==> src/rtl/muldiv_pkg.sv <==
// Shared definitions for the EX-stage multi-cycle multiply/divide sequencer.
//   - op encodings (MD_MUL, MD_MULHU, MD_DIVU, MD_REMU)
//   - sequencer state enum (MD_IDLE, MD_RUN, MD_DONE)
//   - iteration-counter width helper and its default value
package muldiv_pkg;

    localparam logic [1:0] MD_MUL   = 2'b00;
    localparam logic [1:0] MD_MULHU = 2'b01;
    localparam logic [1:0] MD_DIVU  = 2'b10;
    localparam logic [1:0] MD_REMU  = 2'b11;

    typedef enum logic [1:0] {
        MD_IDLE = 2'd0,
        MD_RUN  = 2'd1,
        MD_DONE = 2'd2
    } md_state_t;

    // Counter width able to hold 0..iter-1; never narrower than one bit.
    function automatic int md_iter_w(input int iter);
        return (iter > 1) ? $clog2(iter) : 1;
    endfunction

    localparam int MD_ITER_W = md_iter_w(32);

endpackage

==> src/rtl/muldiv_datapath.sv <==
// Iterative shift-add multiply / restoring divide datapath.
// One 2*WIDTH accumulator is shared by both operations:
//   multiply: acc = {product_hi, multiplier remaining}, opnd = multiplicand
//   divide:   acc = {remainder, quotient/dividend},     opnd = divisor
// A single WIDTH+1 adder adds (multiply) or subtracts (divide).
// Ports:
//   clk, rst     clock, synchronous active-high reset
//   load         capture operands and clear the upper accumulator half
//   step         perform one iteration
//   is_div       1 = divide iteration/load, 0 = multiply
//   load_a/b     operand_a / operand_b at load time
//   acc          current accumulator
//   acc_step     accumulator value after one more iteration (combinational)
module muldiv_datapath #(
    parameter int WIDTH = 32
) (
    input  logic                 clk,
    input  logic                 rst,
    input  logic                 load,
    input  logic                 step,
    input  logic                 is_div,
    input  logic [WIDTH-1:0]     load_a,
    input  logic [WIDTH-1:0]     load_b,
    output logic [2*WIDTH-1:0]   acc,
    output logic [2*WIDTH-1:0]   acc_step
);

    logic [2*WIDTH-1:0] acc_reg;
    logic [WIDTH-1:0]   opnd_reg;

    logic [WIDTH-1:0]   acc_hi;
    logic [WIDTH-1:0]   acc_lo;
    logic [WIDTH:0]     add_x;
    logic [WIDTH:0]     add_y;
    logic [WIDTH:0]     add_sum;

    assign acc_hi = acc_reg[2*WIDTH-1:WIDTH];
    assign acc_lo = acc_reg[WIDTH-1:0];

    always_comb begin
        add_x    = '0;
        add_y    = '0;
        add_sum  = '0;
        acc_step = acc_reg;
        if (is_div) begin
            // Trial subtract of the divisor from the left-shifted remainder.
            add_x   = {acc_hi, acc_lo[WIDTH-1]};
            add_y   = {1'b0, opnd_reg};
            add_sum = add_x + ~add_y + {{WIDTH{1'b0}}, 1'b1};
            if (add_sum[WIDTH]) begin
                // Borrow: restore, i.e. keep the plain shift.
                acc_step = {acc_reg[2*WIDTH-2:0], 1'b0};
            end else begin
                acc_step = {add_sum[WIDTH-1:0], acc_lo[WIDTH-2:0], 1'b1};
            end
        end else begin
            add_x    = {1'b0, acc_hi};
            add_y    = acc_lo[0] ? {1'b0, opnd_reg} : '0;
            add_sum  = add_x + add_y;
            // Carry lands in the top bit as the product shifts right.
            acc_step = {add_sum, acc_lo[WIDTH-1:1]};
        end
    end

    always_ff @(posedge clk) begin
        if (rst) begin
            acc_reg  <= '0;
            opnd_reg <= '0;
        end else if (load) begin
            acc_reg  <= {{WIDTH{1'b0}}, (is_div ? load_a : load_b)};
            opnd_reg <= is_div ? load_b : load_a;
        end else if (step) begin
            acc_reg  <= acc_step;
        end
    end

    assign acc = acc_reg;

endmodule

==> src/rtl/ex_muldiv_ctrl.sv <==
// EX-stage sequencer for multi-cycle MUL/MULHU/DIVU/REMU.
// Holds the pipeline with stall while iterating, then presents the result
// with a one-cycle done pulse.
// Ports:
//   clk, rst               clock, synchronous active-high reset
//   start, op              request and operation (00 MUL,01 MULHU,10 DIVU,11 REMU)
//   operand_a, operand_b   multiplicand/dividend, multiplier/divisor
//   flush                  squash the EX instruction
//   stall                  hold PC/IFID/IDEX (combinational)
//   busy                   sequencer not idle (registered)
//   done                   one-cycle result-valid pulse
//   result, N/Z/V_out      result word and flags (V always 0)
//   div_zero               divisor was zero (valid with done)
module ex_muldiv_ctrl
    import muldiv_pkg::*;
#(
    parameter int WIDTH = 32,
    parameter int ITER  = WIDTH
) (
    input  logic             clk,
    input  logic             rst,
    input  logic             start,
    input  logic [1:0]       op,
    input  logic [WIDTH-1:0] operand_a,
    input  logic [WIDTH-1:0] operand_b,
    input  logic             flush,
    output logic             stall,
    output logic             busy,
    output logic             done,
    output logic [WIDTH-1:0] result,
    output logic             N_out,
    output logic             Z_out,
    output logic             V_out,
    output logic             div_zero
);

    localparam int CNT_W = md_iter_w(ITER);
    localparam logic [CNT_W-1:0] CNT_LAST = CNT_W'(ITER - 1);

    md_state_t          state_reg;
    logic [CNT_W-1:0]   count_reg;
    logic [1:0]         op_reg;
    logic               busy_reg;
    logic               done_reg;
    logic [WIDTH-1:0]   result_reg;
    logic               n_reg;
    logic               z_reg;
    logic               div_zero_reg;

    logic               accept;
    logic               dz_now;
    logic               dp_is_div;
    logic [2*WIDTH-1:0] acc;
    logic [2*WIDTH-1:0] acc_step;
    logic [WIDTH-1:0]   final_word;

    assign accept    = (state_reg == MD_IDLE) && start && !flush;
    assign dz_now    = op[1] && (operand_b == '0);
    // During load the incoming op decides the layout; afterwards the latched op.
    assign dp_is_div = (state_reg == MD_IDLE) ? op[1] : op_reg[1];

    muldiv_datapath #(.WIDTH(WIDTH)) u_datapath (
        .clk      (clk),
        .rst      (rst),
        .load     (accept),
        .step     ((state_reg == MD_RUN) && !flush),
        .is_div   (dp_is_div),
        .load_a   (operand_a),
        .load_b   (operand_b),
        .acc      (acc),
        .acc_step (acc_step)
    );

    // Word captured on entry to DONE: either the divide-by-zero shortcut or
    // the accumulator after its final iteration. Upper half holds MULHU/REMU.
    always_comb begin
        final_word = '0;
        if (state_reg == MD_IDLE) begin
            final_word = op[0] ? operand_a : '1;
        end else begin
            final_word = op_reg[0] ? acc_step[2*WIDTH-1:WIDTH] : acc_step[WIDTH-1:0];
        end
    end

    always_ff @(posedge clk) begin
        if (rst) begin
            state_reg    <= MD_IDLE;
            count_reg    <= '0;
            op_reg       <= MD_MUL;
            busy_reg     <= 1'b0;
            done_reg     <= 1'b0;
            result_reg   <= '0;
            n_reg        <= 1'b0;
            z_reg        <= 1'b0;
            div_zero_reg <= 1'b0;
        end else begin
            done_reg <= 1'b0;
            if (flush) begin
                state_reg <= MD_IDLE;
                busy_reg  <= 1'b0;
            end else begin
                case (state_reg)
                    MD_IDLE: begin
                        if (start) begin
                            op_reg    <= op;
                            count_reg <= '0;
                            busy_reg  <= 1'b1;
                            if (dz_now) begin
                                state_reg    <= MD_DONE;
                                done_reg     <= 1'b1;
                                result_reg   <= final_word;
                                n_reg        <= final_word[WIDTH-1];
                                z_reg        <= (final_word == '0);
                                div_zero_reg <= 1'b1;
                            end else begin
                                state_reg <= MD_RUN;
                            end
                        end
                    end
                    MD_RUN: begin
                        count_reg <= count_reg + 1'b1;
                        if (count_reg == CNT_LAST) begin
                            state_reg    <= MD_DONE;
                            done_reg     <= 1'b1;
                            result_reg   <= final_word;
                            n_reg        <= final_word[WIDTH-1];
                            z_reg        <= (final_word == '0);
                            div_zero_reg <= 1'b0;
                        end
                    end
                    MD_DONE: begin
                        // A start seen here belongs to the next instruction,
                        // which only reaches EX one cycle later.
                        state_reg <= MD_IDLE;
                        busy_reg  <= 1'b0;
                    end
                    default: begin
                        state_reg <= MD_IDLE;
                        busy_reg  <= 1'b0;
                    end
                endcase
            end
        end
    end

    assign stall    = accept || (state_reg == MD_RUN);
    assign busy     = busy_reg;
    // A flush arriving in the DONE cycle squashes the pulse too.
    assign done     = done_reg && !flush;
    assign result   = result_reg;
    assign N_out    = n_reg;
    assign Z_out    = z_reg;
    assign V_out    = 1'b0;
    assign div_zero = div_zero_reg;

endmodule

==> config.mk <==
export PLATFORM = asap7
export DESIGN_NAME = ex_muldiv_ctrl
export DESIGN_NICKNAME = d
export VERILOG_FILES = /design/src/rtl/muldiv_pkg.sv /design/src/rtl/muldiv_datapath.sv /design/src/rtl/ex_muldiv_ctrl.sv
export SDC_FILE = /design/constraint.sdc
export NUM_CORES = 1
export LEC_CHECK = 0
export ABC_CLOCK_PERIOD_IN_PS = 670
export BUFFER_PORTS_ARGS = -buffer_cell BUFx2_ASAP7_75t_R
export CAP_MARGIN = 40
export CORE_MARGIN = 1.5
export CORE_UTILIZATION = 50
export CORNER = TC
export DETAILED_ROUTE_END_ITERATION = 12
export GPL_TIMING_DRIVEN = 0
export PLACE_DENSITY_LB_ADDON = 0.25
export SYNTH_ARGS = -nofsm -noshare
export SYNTH_HDL_FRONTEND = slang
export SYNTH_SLANG_ARGS = --single-unit
==> constraint.sdc <==
# times in ps, capacitances in fF
create_clock -name clk -period 670 [get_ports clk]
set_input_delay 134 -clock clk [delete_from_list [all_inputs] [get_ports clk]]
set_output_delay 134 -clock clk [all_outputs]
set_load 2 [all_outputs]
* Word-level counts from Yosys, hierarchy flattened
Cells that the tools add are included.
Storage, ports and cells: register bits 142, bits in latches 0, memory bits (writable) 0, memory bits (read-only) 0, input port bits 70, output and inout port bits 39, word-level logic and storage cells 82, memories 0
Operators by class: add/sub/neg operators 4, multiply operators 0, div/mod/pow operators 0, $lt $le $gt $ge 0, equality and inequality tests 5, shift-type cells 0, multiplexer cells 39, bitwise gates (word level) 3, reductions and logical operators 19
Operator list (count):
- $mux W32 | 11
- $mux W64 | 2
- $logic_not A32 Y1 | 2
- $pmux W32 S2 | 1
- $add A32 B32 Y33 | 1
- $add A33 B1 Y33 const B | 1
- $add A33 B33 Y33 | 1
- $not A32 Y33 | 1
- $mux W1 | 14
- $pmux W1 S2 | 5
- $pmux W5 S2 | 1
- $mux W2 | 3
- $reduce_and A3 Y1 | 2
- $add A5 B1 Y5 const B | 1
- $eq A5 B5 Y1 const B | 1
- $logic_and A1 B1 Y1 | 5
- $mux W5 | 1
- $reduce_and A5 Y1 | 1
- $ne A2 B2 Y1 const B | 2
- $pmux W2 S2 | 1
- $reduce_and A2 Y1 | 2
- $reduce_bool A2 Y1 | 2
- $reduce_or A2 Y1 | 2
- $eq A2 B1 Y1 const B | 1
- 5 further kinds | 6

* Logic depth before layout (Yosys ltp)
Gate-level depths: netlist of run 1.
depth after elaboration 11, gate-level depth with buffers 21

* Hierarchy
From an unflattened synthesis of run 1, not the netlist that was laid out.
Second synthesis, totals: cell total of the unflattened synthesis 2070, area total of the unflattened synthesis 235.540 um^2
By module, submodules not included:
- muldiv_datapath | instances 1, cells an instance 1645, area an instance 187.703 um^2
- ex_muldiv_ctrl | instances 1, cells an instance 425, area an instance 47.837 um^2

* Worst setup path before layout of run 1
Ideal clock, no wire load.
kind register to register, from register u_datapath.acc_reg[0], in the netlist u_datapath.acc[0], to register z_reg, in the netlist Z_out, library setup time 20.3 ps, arrival time 724.2 ps, path slack -74.5 ps, stages on the path, launching flop included 22, path buffers 6, cells stage by stage DFFHQNx1 BUFx3 BUFx2 BUFx2 BUFx2 BUFx2 BUFx2 OR2x2 FAx1 INVx1 OR3x1 OA211x2 OA211x2 OR5x1 AO21x1 AND2x2 OA21x2 XOR2x2 OA222x2 AND3x1 AND4x1 AO32x2
On the way: cells in the longest elaborated chain, start to end 9, elaborated cells between the ends (all ways) 11, classes of those cells 1 x add/sub; 9 x mux; 1 x reduce/logical
RTL lines:
- start, declared | line muldiv_datapath.sv:28 | logic [2*WIDTH-1:0] acc_reg;
- start signal, assigned | line muldiv_datapath.sv:70 | acc_reg <= {{WIDTH{1'b0}}, (is_div ? load_a : load_b)};
- start signal, assigned | line muldiv_datapath.sv:73 | acc_reg <= acc_step;
- $mux W32 | line muldiv_datapath.sv:58 | add_y = acc_lo[0] ? {1'b0, opnd_reg} : '0;
- $add A32 B32 Y33 | line muldiv_datapath.sv:59 | add_sum = add_x + add_y;
- $mux W64 (*) | line muldiv_datapath.sv:45 | if (is_div) begin
- $mux W32 (*) | line ex_muldiv_ctrl.sv:81 | final_word = op_reg[0] ? acc_step[2*WIDTH-1:WIDTH] : acc_step[WIDTH-1:0];
- $mux W32 (*) | line ex_muldiv_ctrl.sv:78 | if (state_reg == MD_IDLE) begin
- $logic_not A32 Y1 (*) | line ex_muldiv_ctrl.sv:113, ex_muldiv_ctrl.sv:127
- $mux W1 | line ex_muldiv_ctrl.sv:108 | if (dz_now) begin
- $mux W1 | line ex_muldiv_ctrl.sv:104 | if (start) begin
- $pmux W1 S2 (*) | line ex_muldiv_ctrl.sv:102 | case (state_reg)
- end signal, assigned | line ex_muldiv_ctrl.sv:113 | z_reg <= (final_word == '0);
- end signal, assigned | line ex_muldiv_ctrl.sv:127 | z_reg <= (final_word == '0);
- end, declared | line ex_muldiv_ctrl.sv:47 | logic z_reg;
Every way passes the cells marked *; elsewhere a longest branch is shown, timed or not. The select of a mux whose other input is x is not followed. A chain may end at the register's enable or synchronous reset.

* Worst setup path in the final report of run 1
Ends and elaborated chain as after synthesis.

==> run_results.csv, run 1 <==
group,metric,value,unit
placed_design,place_inst,2473,
setup_path,cp_num_buf_inv,3,
routing,vias,24700,
setup_path,setup.worst_path.end,"Z_out",
outcome,outcome,"finished, final reports clean",
placed_design,hpwlAfterDp,7410,µm
clock_network,cts.sinks,141,
timing,max_slew.worst_pin.slew,132,ps
timing,fin_skew,13.3,ps
timing,slew_viol_final,0,
setup_path,reg2reg_to,"Z_out",
placed_design,place_ws,-106,ps
setup_path,path_class,"flip-flop to flip-flop",
floorplan,core_area,505,µm²
routing,first_pass_iters,5,
global_routing,gr-usage-all-layers,0.165,
layout,diodes,0,
synthesis,synth-seq-area-share,0.161,
routing,drcViolationCount,0,
placed_design,dpl-instance-area,268,µm²
power_and_ir_drop,power,0.00106,W
synthesis,yosysTopAreaCellShare,0.161,
floorplan,die_w,25.6,µm
setup_path,cp.depth,17,
synthesis,synth_cell_types,50,
synthesis,synth.cell_area,255,µm²
timing,fin_crit,663,ps
layout,drive_gt1_frac,0.456,
floorplan,num_rows,83,
setup_path,crit_slowest_cell,"OR5x1",
setup_path,r2r_slack,7,ps
min_path,hold_path.class,"flip-flop to flip-flop",
power_and_ir_drop,p_leak,267,nW
synthesis,synthArstFlopShare,0,
timing,period_share,0.989,
timing,final_hold_viol_count,0,
routing,via_per_inst,9.83,
synthesis,ys.flop_type,"DFFHQNx1",
synthesis,ys_seq_elements,141,
setup_path,critPathMaxFanout,9,
clock_network,ctsHtreeMaxLevel,4,
min_path,min_path_cells,1,
layout,largest_reg_flops,64,
synthesis,ys.warnings.count,1,
setup_path,start_kind,"flip-flop",
placed_design,finalWeightedCongestion,0.683,
setup_path,r2r-start,"u_datapath.acc[0]",
routing,drtIter0Drc,625,
layout,multi_input_area,192,µm²
layout,final_nets,2407,
power_and_ir_drop,max-vdd-ir-drop,2.29,mV
setup_path,critPathCaptureType,"flip-flop",
global_routing,grt_pass1_wl,12900,µm
synthesis,synth_area_per_cell,0.116,µm²
clock_network,hold_buffers,0,
layout,final_area,277,µm²
setup_path,crit_chain,"BUFx6f -> BUFx6f -> OR3x2 -> FAx1 -> INVx1 -> OR3x1 -> OA211x2 -> OA211x2 -> OR5x1 -> AO21x1 -> OA21x2 -> XNOR2x2 -> AOI221x1 -> AO222x2 -> AND5x1 -> AND4x1 -> AO32x2",
floorplan,start_util,0.505,
timing,setup_ws,7.17,ps
timing,maxSlewHeadroom,0.587,
power_and_ir_drop,cellPowerDensity,3820,nW/µm²
clock_network,clock_path_buffers,2,
clock_network,numCtsBuffers,17,
synthesis,synthTopCellsByArea,"DFFHQNx1 (16%), OA211x2 (7.4%), XNOR2x2 (6.7%)",
routing,drt_wl_total,9320,µm
floorplan,ios,109,
layout,final_cells,2514,
setup_path,cp.required,742,ps
clock_network,clock_latency,87,ps
routing,routedWlPerCell,3.71,µm
flow_run,cap_viol_max_count,0,
synthesis,synth_largest_area_cell,"DFFHQNx1",
clock_network,path_clk_slew,17,ps
timing,max_freq,1.51,GHz
timing,setup_viol,0,
floorplan,fp.dieH,25.6,µm
setup_path,setup.worst_path.start,"u_datapath.acc[0]",
layout,n_fill_cell,2696,
synthesis,synth_nets,2274,
setup_path,max_stage_delay,59,ps
global_routing,grt-ovfl-total,0,
global_routing,grt_pass1_vias,20600,
clock_network,clk_root_buffer_cell,"BUFx8",
floorplan,die-area,654,µm²
clock_network,cts_tree,"built",
layout,seq_area,41.1,µm²
setup_path,cpLargestDelayFamily,"compound AO/OA/AOI/OAI gates",
setup_path,rr_worst_depth,17,
routing,final_antenna_net_count,0,
layout,syn_to_final_growth,8.90,%
synthesis,synth_cells,2202,
placed_design,port_buffers,105,
setup_path,crit_arrival,735,ps
global_routing,grt_start_max_net_pins,20,
[worst reg2reg max path, delay by kind of cell, from the launching register on]
kind,cells,stage delay (ps)
AOI/OAI and AO/OA,7,238
and+or+nand+nor,5,210
buffers and inverters,3,78
DFF,1,56
adders and majority gates,1,40
xor gates and xnor gates,1,30
[cell usage after synthesis (3+ instances only)]
cell      count
OA21x2       72
AOI22x1       6
AND3x1       82
AND4x1       35
AOI211x1     43
NAND2x1     189
BUFx3        14
AO33x2        8
OA33x2        3
NOR3x1       15
DFFHQNx1    141
AO221x1      17
OA22x2       17
XNOR2x2     107
AO31x2       14
BUFx2       173
AND5x1       13
BUFx6f        9
AO21x1      185
OR5x1        27
OA31x2       15
OR4x1        54
AO222x2       3
NAND3x1       9
INVx1       138
AOI221x1     10
AOI21x1      69
AO211x2      21
MAJx2        28
OAI22x1       5
OR2x2        63
AO22x1       23
OAI21x1      37
AND2x2      192
OA211x2     161
XOR2x2        7
OA222x2       4
NOR2x1       65
AO32x1       28
OR3x1        85
[power breakdown]
part	leakage [nW]	total [W]	internal, W	switching [W]
clock network	11.0	0.000340	0.000191	0.000149
registers	31.4	0.000279	0.000267	0.0000124
logic	224	0.000440	0.000187	0.000253
[kinds of logic (layout without fill, tap and decap cells)]
family          after synthesis  count (layout)  share of synthesized area
flops                       141             141                      0.161
simple gates                833             833                      0.304
other cells                   1               1                   0.000172
xor+xnor                    116             116                     0.0732
compound gates              744             744                      0.361
fa+ha+maj                    30              30                     0.0160
buf+inv                     337             483                     0.0843
[cell type report]
| class | count | area share |
|---|---|---|
| buffer | 193 | 0.0559 |
| clock buffer | 18 | 0.0199 |
| clock inverter | 14 | 0.0114 |
| inverter | 139 | 0.0220 |
| multi-input combinational | 1723 | 0.693 |
| sequential | 141 | 0.148 |
| tap | 166 | 0.0175 |
| tie | 1 | 0.000158 |
| timing repair buffer | 119 | 0.0324 |
[cell usage in the layout, fill, tap and decap left out, drive strengths merged, types with 8 or more instances in the layout]
| master | Yosys | routed |
|---|---|---|
| AO22 | 23 | 23 |
| AND3 | 85 | 85 |
| OA22 | 17 | 17 |
| AO211 | 21 | 21 |
| XNOR2 | 109 | 109 |
| NAND2 | 189 | 189 |
| OR2 | 63 | 63 |
| AOI211 | 43 | 43 |
| OAI21 | 37 | 37 |
| AO221 | 17 | 17 |
| OA211 | 161 | 161 |
| AO31 | 14 | 14 |
| OA21 | 72 | 72 |
| INV | 139 | 146 |
| AND2 | 192 | 192 |
| OA31 | 15 | 15 |
| AOI21 | 69 | 69 |
| OR4 | 54 | 54 |
| AO33 | 8 | 8 |
| MAJ | 28 | 28 |
| AO32 | 29 | 29 |
| AOI221 | 10 | 10 |
| OR3 | 85 | 85 |
| NOR2 | 65 | 65 |
| OR5 | 27 | 27 |
| NOR3 | 15 | 15 |
| NAND3 | 9 | 9 |
| BUF | 198 | 330 |
| DFFHQN | 141 | 141 |
| AND5 | 13 | 13 |
| AND4 | 36 | 36 |
| AO21 | 185 | 185 |
[worst min-delay path by stage]
stage                     from         end
floorplan            result[5]   result[5]
global placement     result[5]   result[5]
global route        result[21]  result[21]
CTS                  result[5]   result[5]
detailed placement   result[5]   result[5]
finish               result[5]   result[5]
[per-layer routing]
layer | vias up | routed length (µm) | track usage
M4 | 396 | 1840 | 0.0802
M7 | - | 0 | 0
M1 | 8278 | - | -
M6 | 0 | 41 | 0.00199
M5 | 36 | 378 | 0.0429
M3 | 2836 | 4180 | 0.315
M2 | 13200 | 2880 | 0.369
[through the flow]
step	hold WS, ps	utilization	setup TNS [ps]
2_1_floorplan	56.3	-	0
3_3_place_gp	58.3	0.530	-491
3_5_place_dp	58.6	0.530	-522
4_1_cts	58.7	0.549	0
5_1_grt	62.5	0.550	-0.320
6_report	58.0	0.550	0
[what timing repair did]
item	CTS	global route
gates resized for setup	4	7
pin swaps	7	15
setup buffers	9	5
endpoints found under the setup margin	14	1
Note: power is estimated with default switching activity, not from simulation.
==> run 2, diff against run 1 <==
CORE_UTILIZATION = 47   (was 50)
==> run_results.csv, run 2 (synthesis results as in run 1) <==
group,metric,value,unit
outcome,outcome,"finished, final reports clean",
layout,syn_to_final_growth,9.16,%
routing,drt_wl_total,9380,µm
placed_design,finalWeightedCongestion,0.688,
timing,period_share,0.998,
setup_path,critPathCaptureType,"flip-flop",
clock_network,clock_path_buffers,2,
routing,first_pass_iters,5,
clock_network,ctsHtreeMaxLevel,4,
clock_network,path_clk_slew,15,ps
global_routing,gr-usage-all-layers,0.155,
layout,largest_reg_flops,64,
global_routing,grt-ovfl-total,0,
setup_path,start_kind,"flip-flop",
routing,final_antenna_net_count,0,
timing,slew_viol_final,0,
placed_design,place_ws,-107,ps
timing,fin_skew,7.54,ps
setup_path,crit_arrival,736,ps
setup_path,cp.required,737,ps
power_and_ir_drop,max-vdd-ir-drop,2.63,mV
clock_network,clock_latency,82,ps
placed_design,hpwlAfterDp,7520,µm
setup_path,path_class,"flip-flop to flip-flop",
layout,diodes,0,
timing,fin_setup_tns,0,ps
power_and_ir_drop,p_leak,269,nW
clock_network,cts.sinks,141,
timing,setup_viol,0,
layout,final_cell_mix,"BUFx2 (271), AND2x2 (192), NAND2x1 (189)",
timing,setup_ws,1.03,ps
routing,drcViolationCount,0,
floorplan,die_w,26.3,µm
floorplan,num_rows,85,
flow_run,cap_viol_max_count,0,
layout,drive_gt1_frac,0.456,
global_routing,grt_pass1_wl,13100,µm
layout,final_nets,2408,
timing,max_slew.worst_pin.slew,144,ps
timing,maxSlewHeadroom,0.550,
setup_path,critPathMaxFanout,10,
routing,drtIter0Drc,627,
layout,n_fill_cell,2906,
power_and_ir_drop,cellPowerDensity,3980,nW/µm²
floorplan,core_area,533,µm²
timing,final_hold_viol_count,0,
timing,max_freq,1.49,GHz
floorplan,fp.dieH,26.3,µm
min_path,hold_path.class,"flip-flop to flip-flop",
timing,fin_crit,669,ps
routing,vias,24600,
floorplan,start_util,0.478,
clock_network,clk_root_buffer_cell,"BUFx8",
routing,routedWlPerCell,3.72,µm
global_routing,grt_start_max_net_pins,20,
clock_network,numCtsBuffers,17,
clock_network,cts_tree,"built",
floorplan,ios,109,
layout,layout.cells.most_common,"BUFx2",
routing,via_per_inst,9.76,
floorplan,die-area,690,µm²
timing,holdWs,58.1,ps
global_routing,grt_pass1_vias,20600,
placed_design,port_buffers,105,
[run 2: routing by layer]
| layer | vias up | GRT usage | wire length [µm] |
|---|---|---|---|
| M1 | 8279 | - | - |
| M5 | 40 | 0.0341 | 325 |
| M3 | 2686 | 0.295 | 4190 |
| M2 | 13200 | 0.354 | 3030 |
| M7 | - | 0.00136 | 8 |
| M4 | 363 | 0.0720 | 1740 |
| M6 | 8 | 0.00754 | 84 |
[run 2: power by group]
part	leakage (nW)	internal, W	switching (W)
clock	13.0	0.000248	0.000138
sequential	31.4	0.000268	0.0000125
combinational	225	0.000187	0.000253
total	269	0.000703	0.000403
[run 2: worst max-delay path, cell delays in order, from the launching register on]
cell      delay (ps)
DFFHQNx1          49
BUFx2             32
INVx1             15
AND2x2            27
FAx1              40
MAJx2             41
MAJx2             30
AO211x2           41
AO221x1           29
BUFx3             28
AO211x2           38
BUFx6f            25
AO211x2           28
AND4x1            39
AO221x1           42
AND4x1            34
AND5x1            43
AND4x1            34
AO32x2            31
[run 2: area by class of cell]
class	count	area, µm²	area share
Buffer	193	15.5	0.0558
Clock buffer	24	7.49	0.0270
Clock inverter	8	1.52	0.00545
Inverter	139	6.09	0.0219
Multi-Input combinational cell	1723	192	0.691
Sequential cell	141	41.1	0.148
Tap cell	170	4.96	0.0178
Tie cell	1	0.0437	0.000157
Timing Repair Buffer	120	9.20	0.0331
[run 2: final timing paths]
| path | end | depth (start not counted) | slack, ps | from |
|---|---|---|---|---|
| max | Z_out | 18 | 1 | u_datapath.opnd_reg[0] |
| min | result[5] | 1 | 58 | result[5] |
| max reg2reg | Z_out | 18 | 1 | u_datapath.opnd_reg[0] |
| min reg2reg | result[5] | 1 | 58 | result[5] |
[run 2: repair_timing]
action,CTS,global route
resized for setup,6,4
endpoints found under the setup margin,13,1
pin swaps,10,14
cloned,0,0
setup buffers,8,7
hold buffers,0,0
[run 2: stage by stage]
stage | util | std cells | total power [W] | instance area [µm²]
after CTS | 0.521 | 2514 | 0.00109 | 278
after floorplan | - | 2202 | 0.000628 | 255
after global routing | 0.522 | 2519 | 0.00112 | 278
final | 0.522 | 2519 | 0.00111 | 278
after global placement | 0.502 | 2477 | 0.000708 | 268
after detailed placement | 0.502 | 2477 | 0.000711 | 268
==> run 3, diff against run 2 <==
CAP_MARGIN = unset   (was 40)
SLEW_MARGIN = 20   (was unset)
SYNTH_HIERARCHICAL = 1   (was unset)
SYNTH_MINIMUM_KEEP_SIZE = 0   (was unset)
==> run_results.csv, run 3 <==
group,metric,value,unit
outcome,outcome,"finished, final reports clean",
global_routing,grt-ovfl-total,0,
clock_network,ctsHtreeMaxLevel,4,
placed_design,port_buffers,106,
power_and_ir_drop,switching_power,0.000381,W
setup_path,cp.required,740,ps
setup_path,crit_chain,"INVx1 -> AND2x2 -> FAx1 -> MAJx2 -> OA211x2 -> OA21x2 -> OR3x2 -> NAND3x1 -> AO211x2 -> BUFx6f -> AND2x2 -> XNOR2x2 -> AO21x1 -> AO21x1 -> OR5x1 -> AOI22x1 -> AND4x1 -> OA211x2",
synthesis,synth_nets,2141,
setup_path,path_class,"flip-flop to flip-flop",
timing,slew_viol_final,0,
synthesis,synth.cell_area,235,µm²
power_and_ir_drop,power,0.00106,W
power_and_ir_drop,seqPwrFrac,0.265,
setup_path,max_stage_delay,61,ps
placed_design,hpwlAfterDp,6210,µm
layout,syn_to_final_growth,9.97,%
floorplan,core_area,495,µm²
routing,vias,21200,
routing,drtIter0Drc,497,
clock_network,path_clk_slew,15,ps
floorplan,num_rows,82,
setup_path,crit_slowest_cell,"DFFHQNx1",
routing,wl_m4,1250,µm
routing,drcViolationCount,0,
layout,final_cell_mix,"BUFx2 (229), AND2x2 (224), AO21x1 (176)",
setup_path,critPathCaptureType,"flip-flop",
layout,final_nets,2287,
timing,setup_ws,1.60,ps
global_routing,grt_pass1_vias,17900,
global_routing,grt_start_max_net_pins,19,
timing,setup_viol,0,
clock_network,cts.sinks,141,
global_routing,gr-usage-all-layers,0.142,
power_and_ir_drop,clockPowerShare,0.334,
routing,dr_wl_m3,3550,µm
timing,fin_setup_tns,0,ps
timing,fin_skew,10.8,ps
routing,drt_wl_total,7850,µm
setup_path,cpLargestDelayFamily,"simple AND/OR/NAND/NOR gates",
placed_design,place_ws,-98.3,ps
setup_path,cp_num_buf_inv,2,
routing,first_pass_iters,5,
layout,layout.cells.most_common,"BUFx2",
placed_design,finalWeightedCongestion,0.671,
global_routing,grt_pass1_wl,11100,µm
flow_run,cap_viol_max_count,0,
power_and_ir_drop,sw_frac_of_total,0.361,
timing,maxSlewHeadroom,0.724,
synthesis,synth_area_per_cell,0.114,µm²
clock_network,cts_tree,"built",
timing,final_hold_viol_count,0,
setup_path,crit_arrival,738,ps
power_and_ir_drop,cellPowerDensity,4070,nW/µm²
routing,routedWlPerCell,3.28,µm
layout,final_cells,2392,
routing,dr.max_layer_used,"M7",
setup_path,start_kind,"flip-flop",
floorplan,die_w,25.4,µm
clock_network,clock_latency,86,ps
power_and_ir_drop,max-vdd-ir-drop,2.19,mV
layout,diodes,0,
floorplan,start_util,0.476,
layout,largest_reg_flops,64,
layout,drive_gt1_frac,0.530,
timing,fin_crit,668,ps
setup_path,critPathMaxFanout,9,
timing,max_slew.worst_pin.slew,88.4,ps
timing,max_freq,1.50,GHz
power_and_ir_drop,internal-power,0.000674,W
power_and_ir_drop,p_leak,265,nW
synthesis,ys.warnings.count,33,
power_and_ir_drop,comb_power_share,0.401,
clock_network,clock_path_buffers,2,
synthesis,synth_cells,2069,
layout,n_fill_cell,2644,
layout,final_util,0.523,
floorplan,ios,109,
timing,period_share,0.998,
clock_network,clk_root_buffer_cell,"BUFx8",
clock_network,numCtsBuffers,17,
floorplan,fp.dieH,25.4,µm
clock_network,hold_buffers,0,
min_path,hold_path.class,"flip-flop to flip-flop",
routing,final_antenna_net_count,0,
routing,wl_m2,2750,µm
routing,via_per_inst,8.85,
placed_design,place_inst,2339,
floorplan,die-area,644,µm²
[run 3: path summary, 6_finish.rpt]
check	startpoint	endpoint	slack, ps	cells past startpoint
max	u_datapath/opnd_reg[0]	Z_out	2	18
min	count_reg[4]	count_reg[4]	67	2
max reg2reg	u_datapath/opnd_reg[0]	Z_out	2	18
min reg2reg	count_reg[4]	count_reg[4]	67	2
[run 3: power by group through the flow]
| stage | combinational, W | sequential [W] | clock [W] |
|---|---|---|---|
| after floorplan | 0.000334 | 0.000285 | 0 |
| after global placement | 0.000406 | 0.000286 | 0 |
| after detailed placement | 0.000408 | 0.000287 | 0 |
| after CTS | 0.000409 | 0.000279 | 0.000354 |
| after global routing | 0.000433 | 0.000279 | 0.000364 |
| final | 0.000423 | 0.000279 | 0.000353 |
[run 3: through the flow]
stage | hold WS, ps | cell area [µm²]
CTS | 66.8 | 257
global route | 69.2 | 259
floorplan | 63.5 | 236
global placement | 65.2 | 249
finish | 67.4 | 259
detailed placement | 65.2 | 249
[run 3: repair_timing]
| item | 4_1_cts | 5_1_grt |
|---|---|---|
| setup buffers | 7 | 20 |
| gates resized for setup | 2 | 10 |
| pin swaps | 10 | 21 |
| gates cloned | 0 | 1 |
| setup endpoints to repair | 10 | 1 |
[run 3: final cells by class]
cell class                 count  area [µm²]  share of cell area
buffer                       174        15.4              0.0593
clock buffer                  19        5.95              0.0230
clock inverter                13        2.49             0.00963
inverter                     165        7.77              0.0300
multi-input combinational   1581         171               0.661
sequential                   141        41.1               0.159
tap                          164        4.78              0.0185
tie                            1      0.0437            0.000169
timing repair buffer         134        10.3              0.0396
[run 3: layer usage]
layer	track usage	vias to the layer above
M7	0.00234	-
M6	0	2
M5	0.0380	16
M4	0.0565	233
M3	0.268	2005
M2	0.333	11400
M1	-	7506
[run 3: tightest hold or removal path, stage by stage, from the launching register on]
cell,delay [ps]
DFFHQNx1,54
NAND2x1,10
AND3x1,16
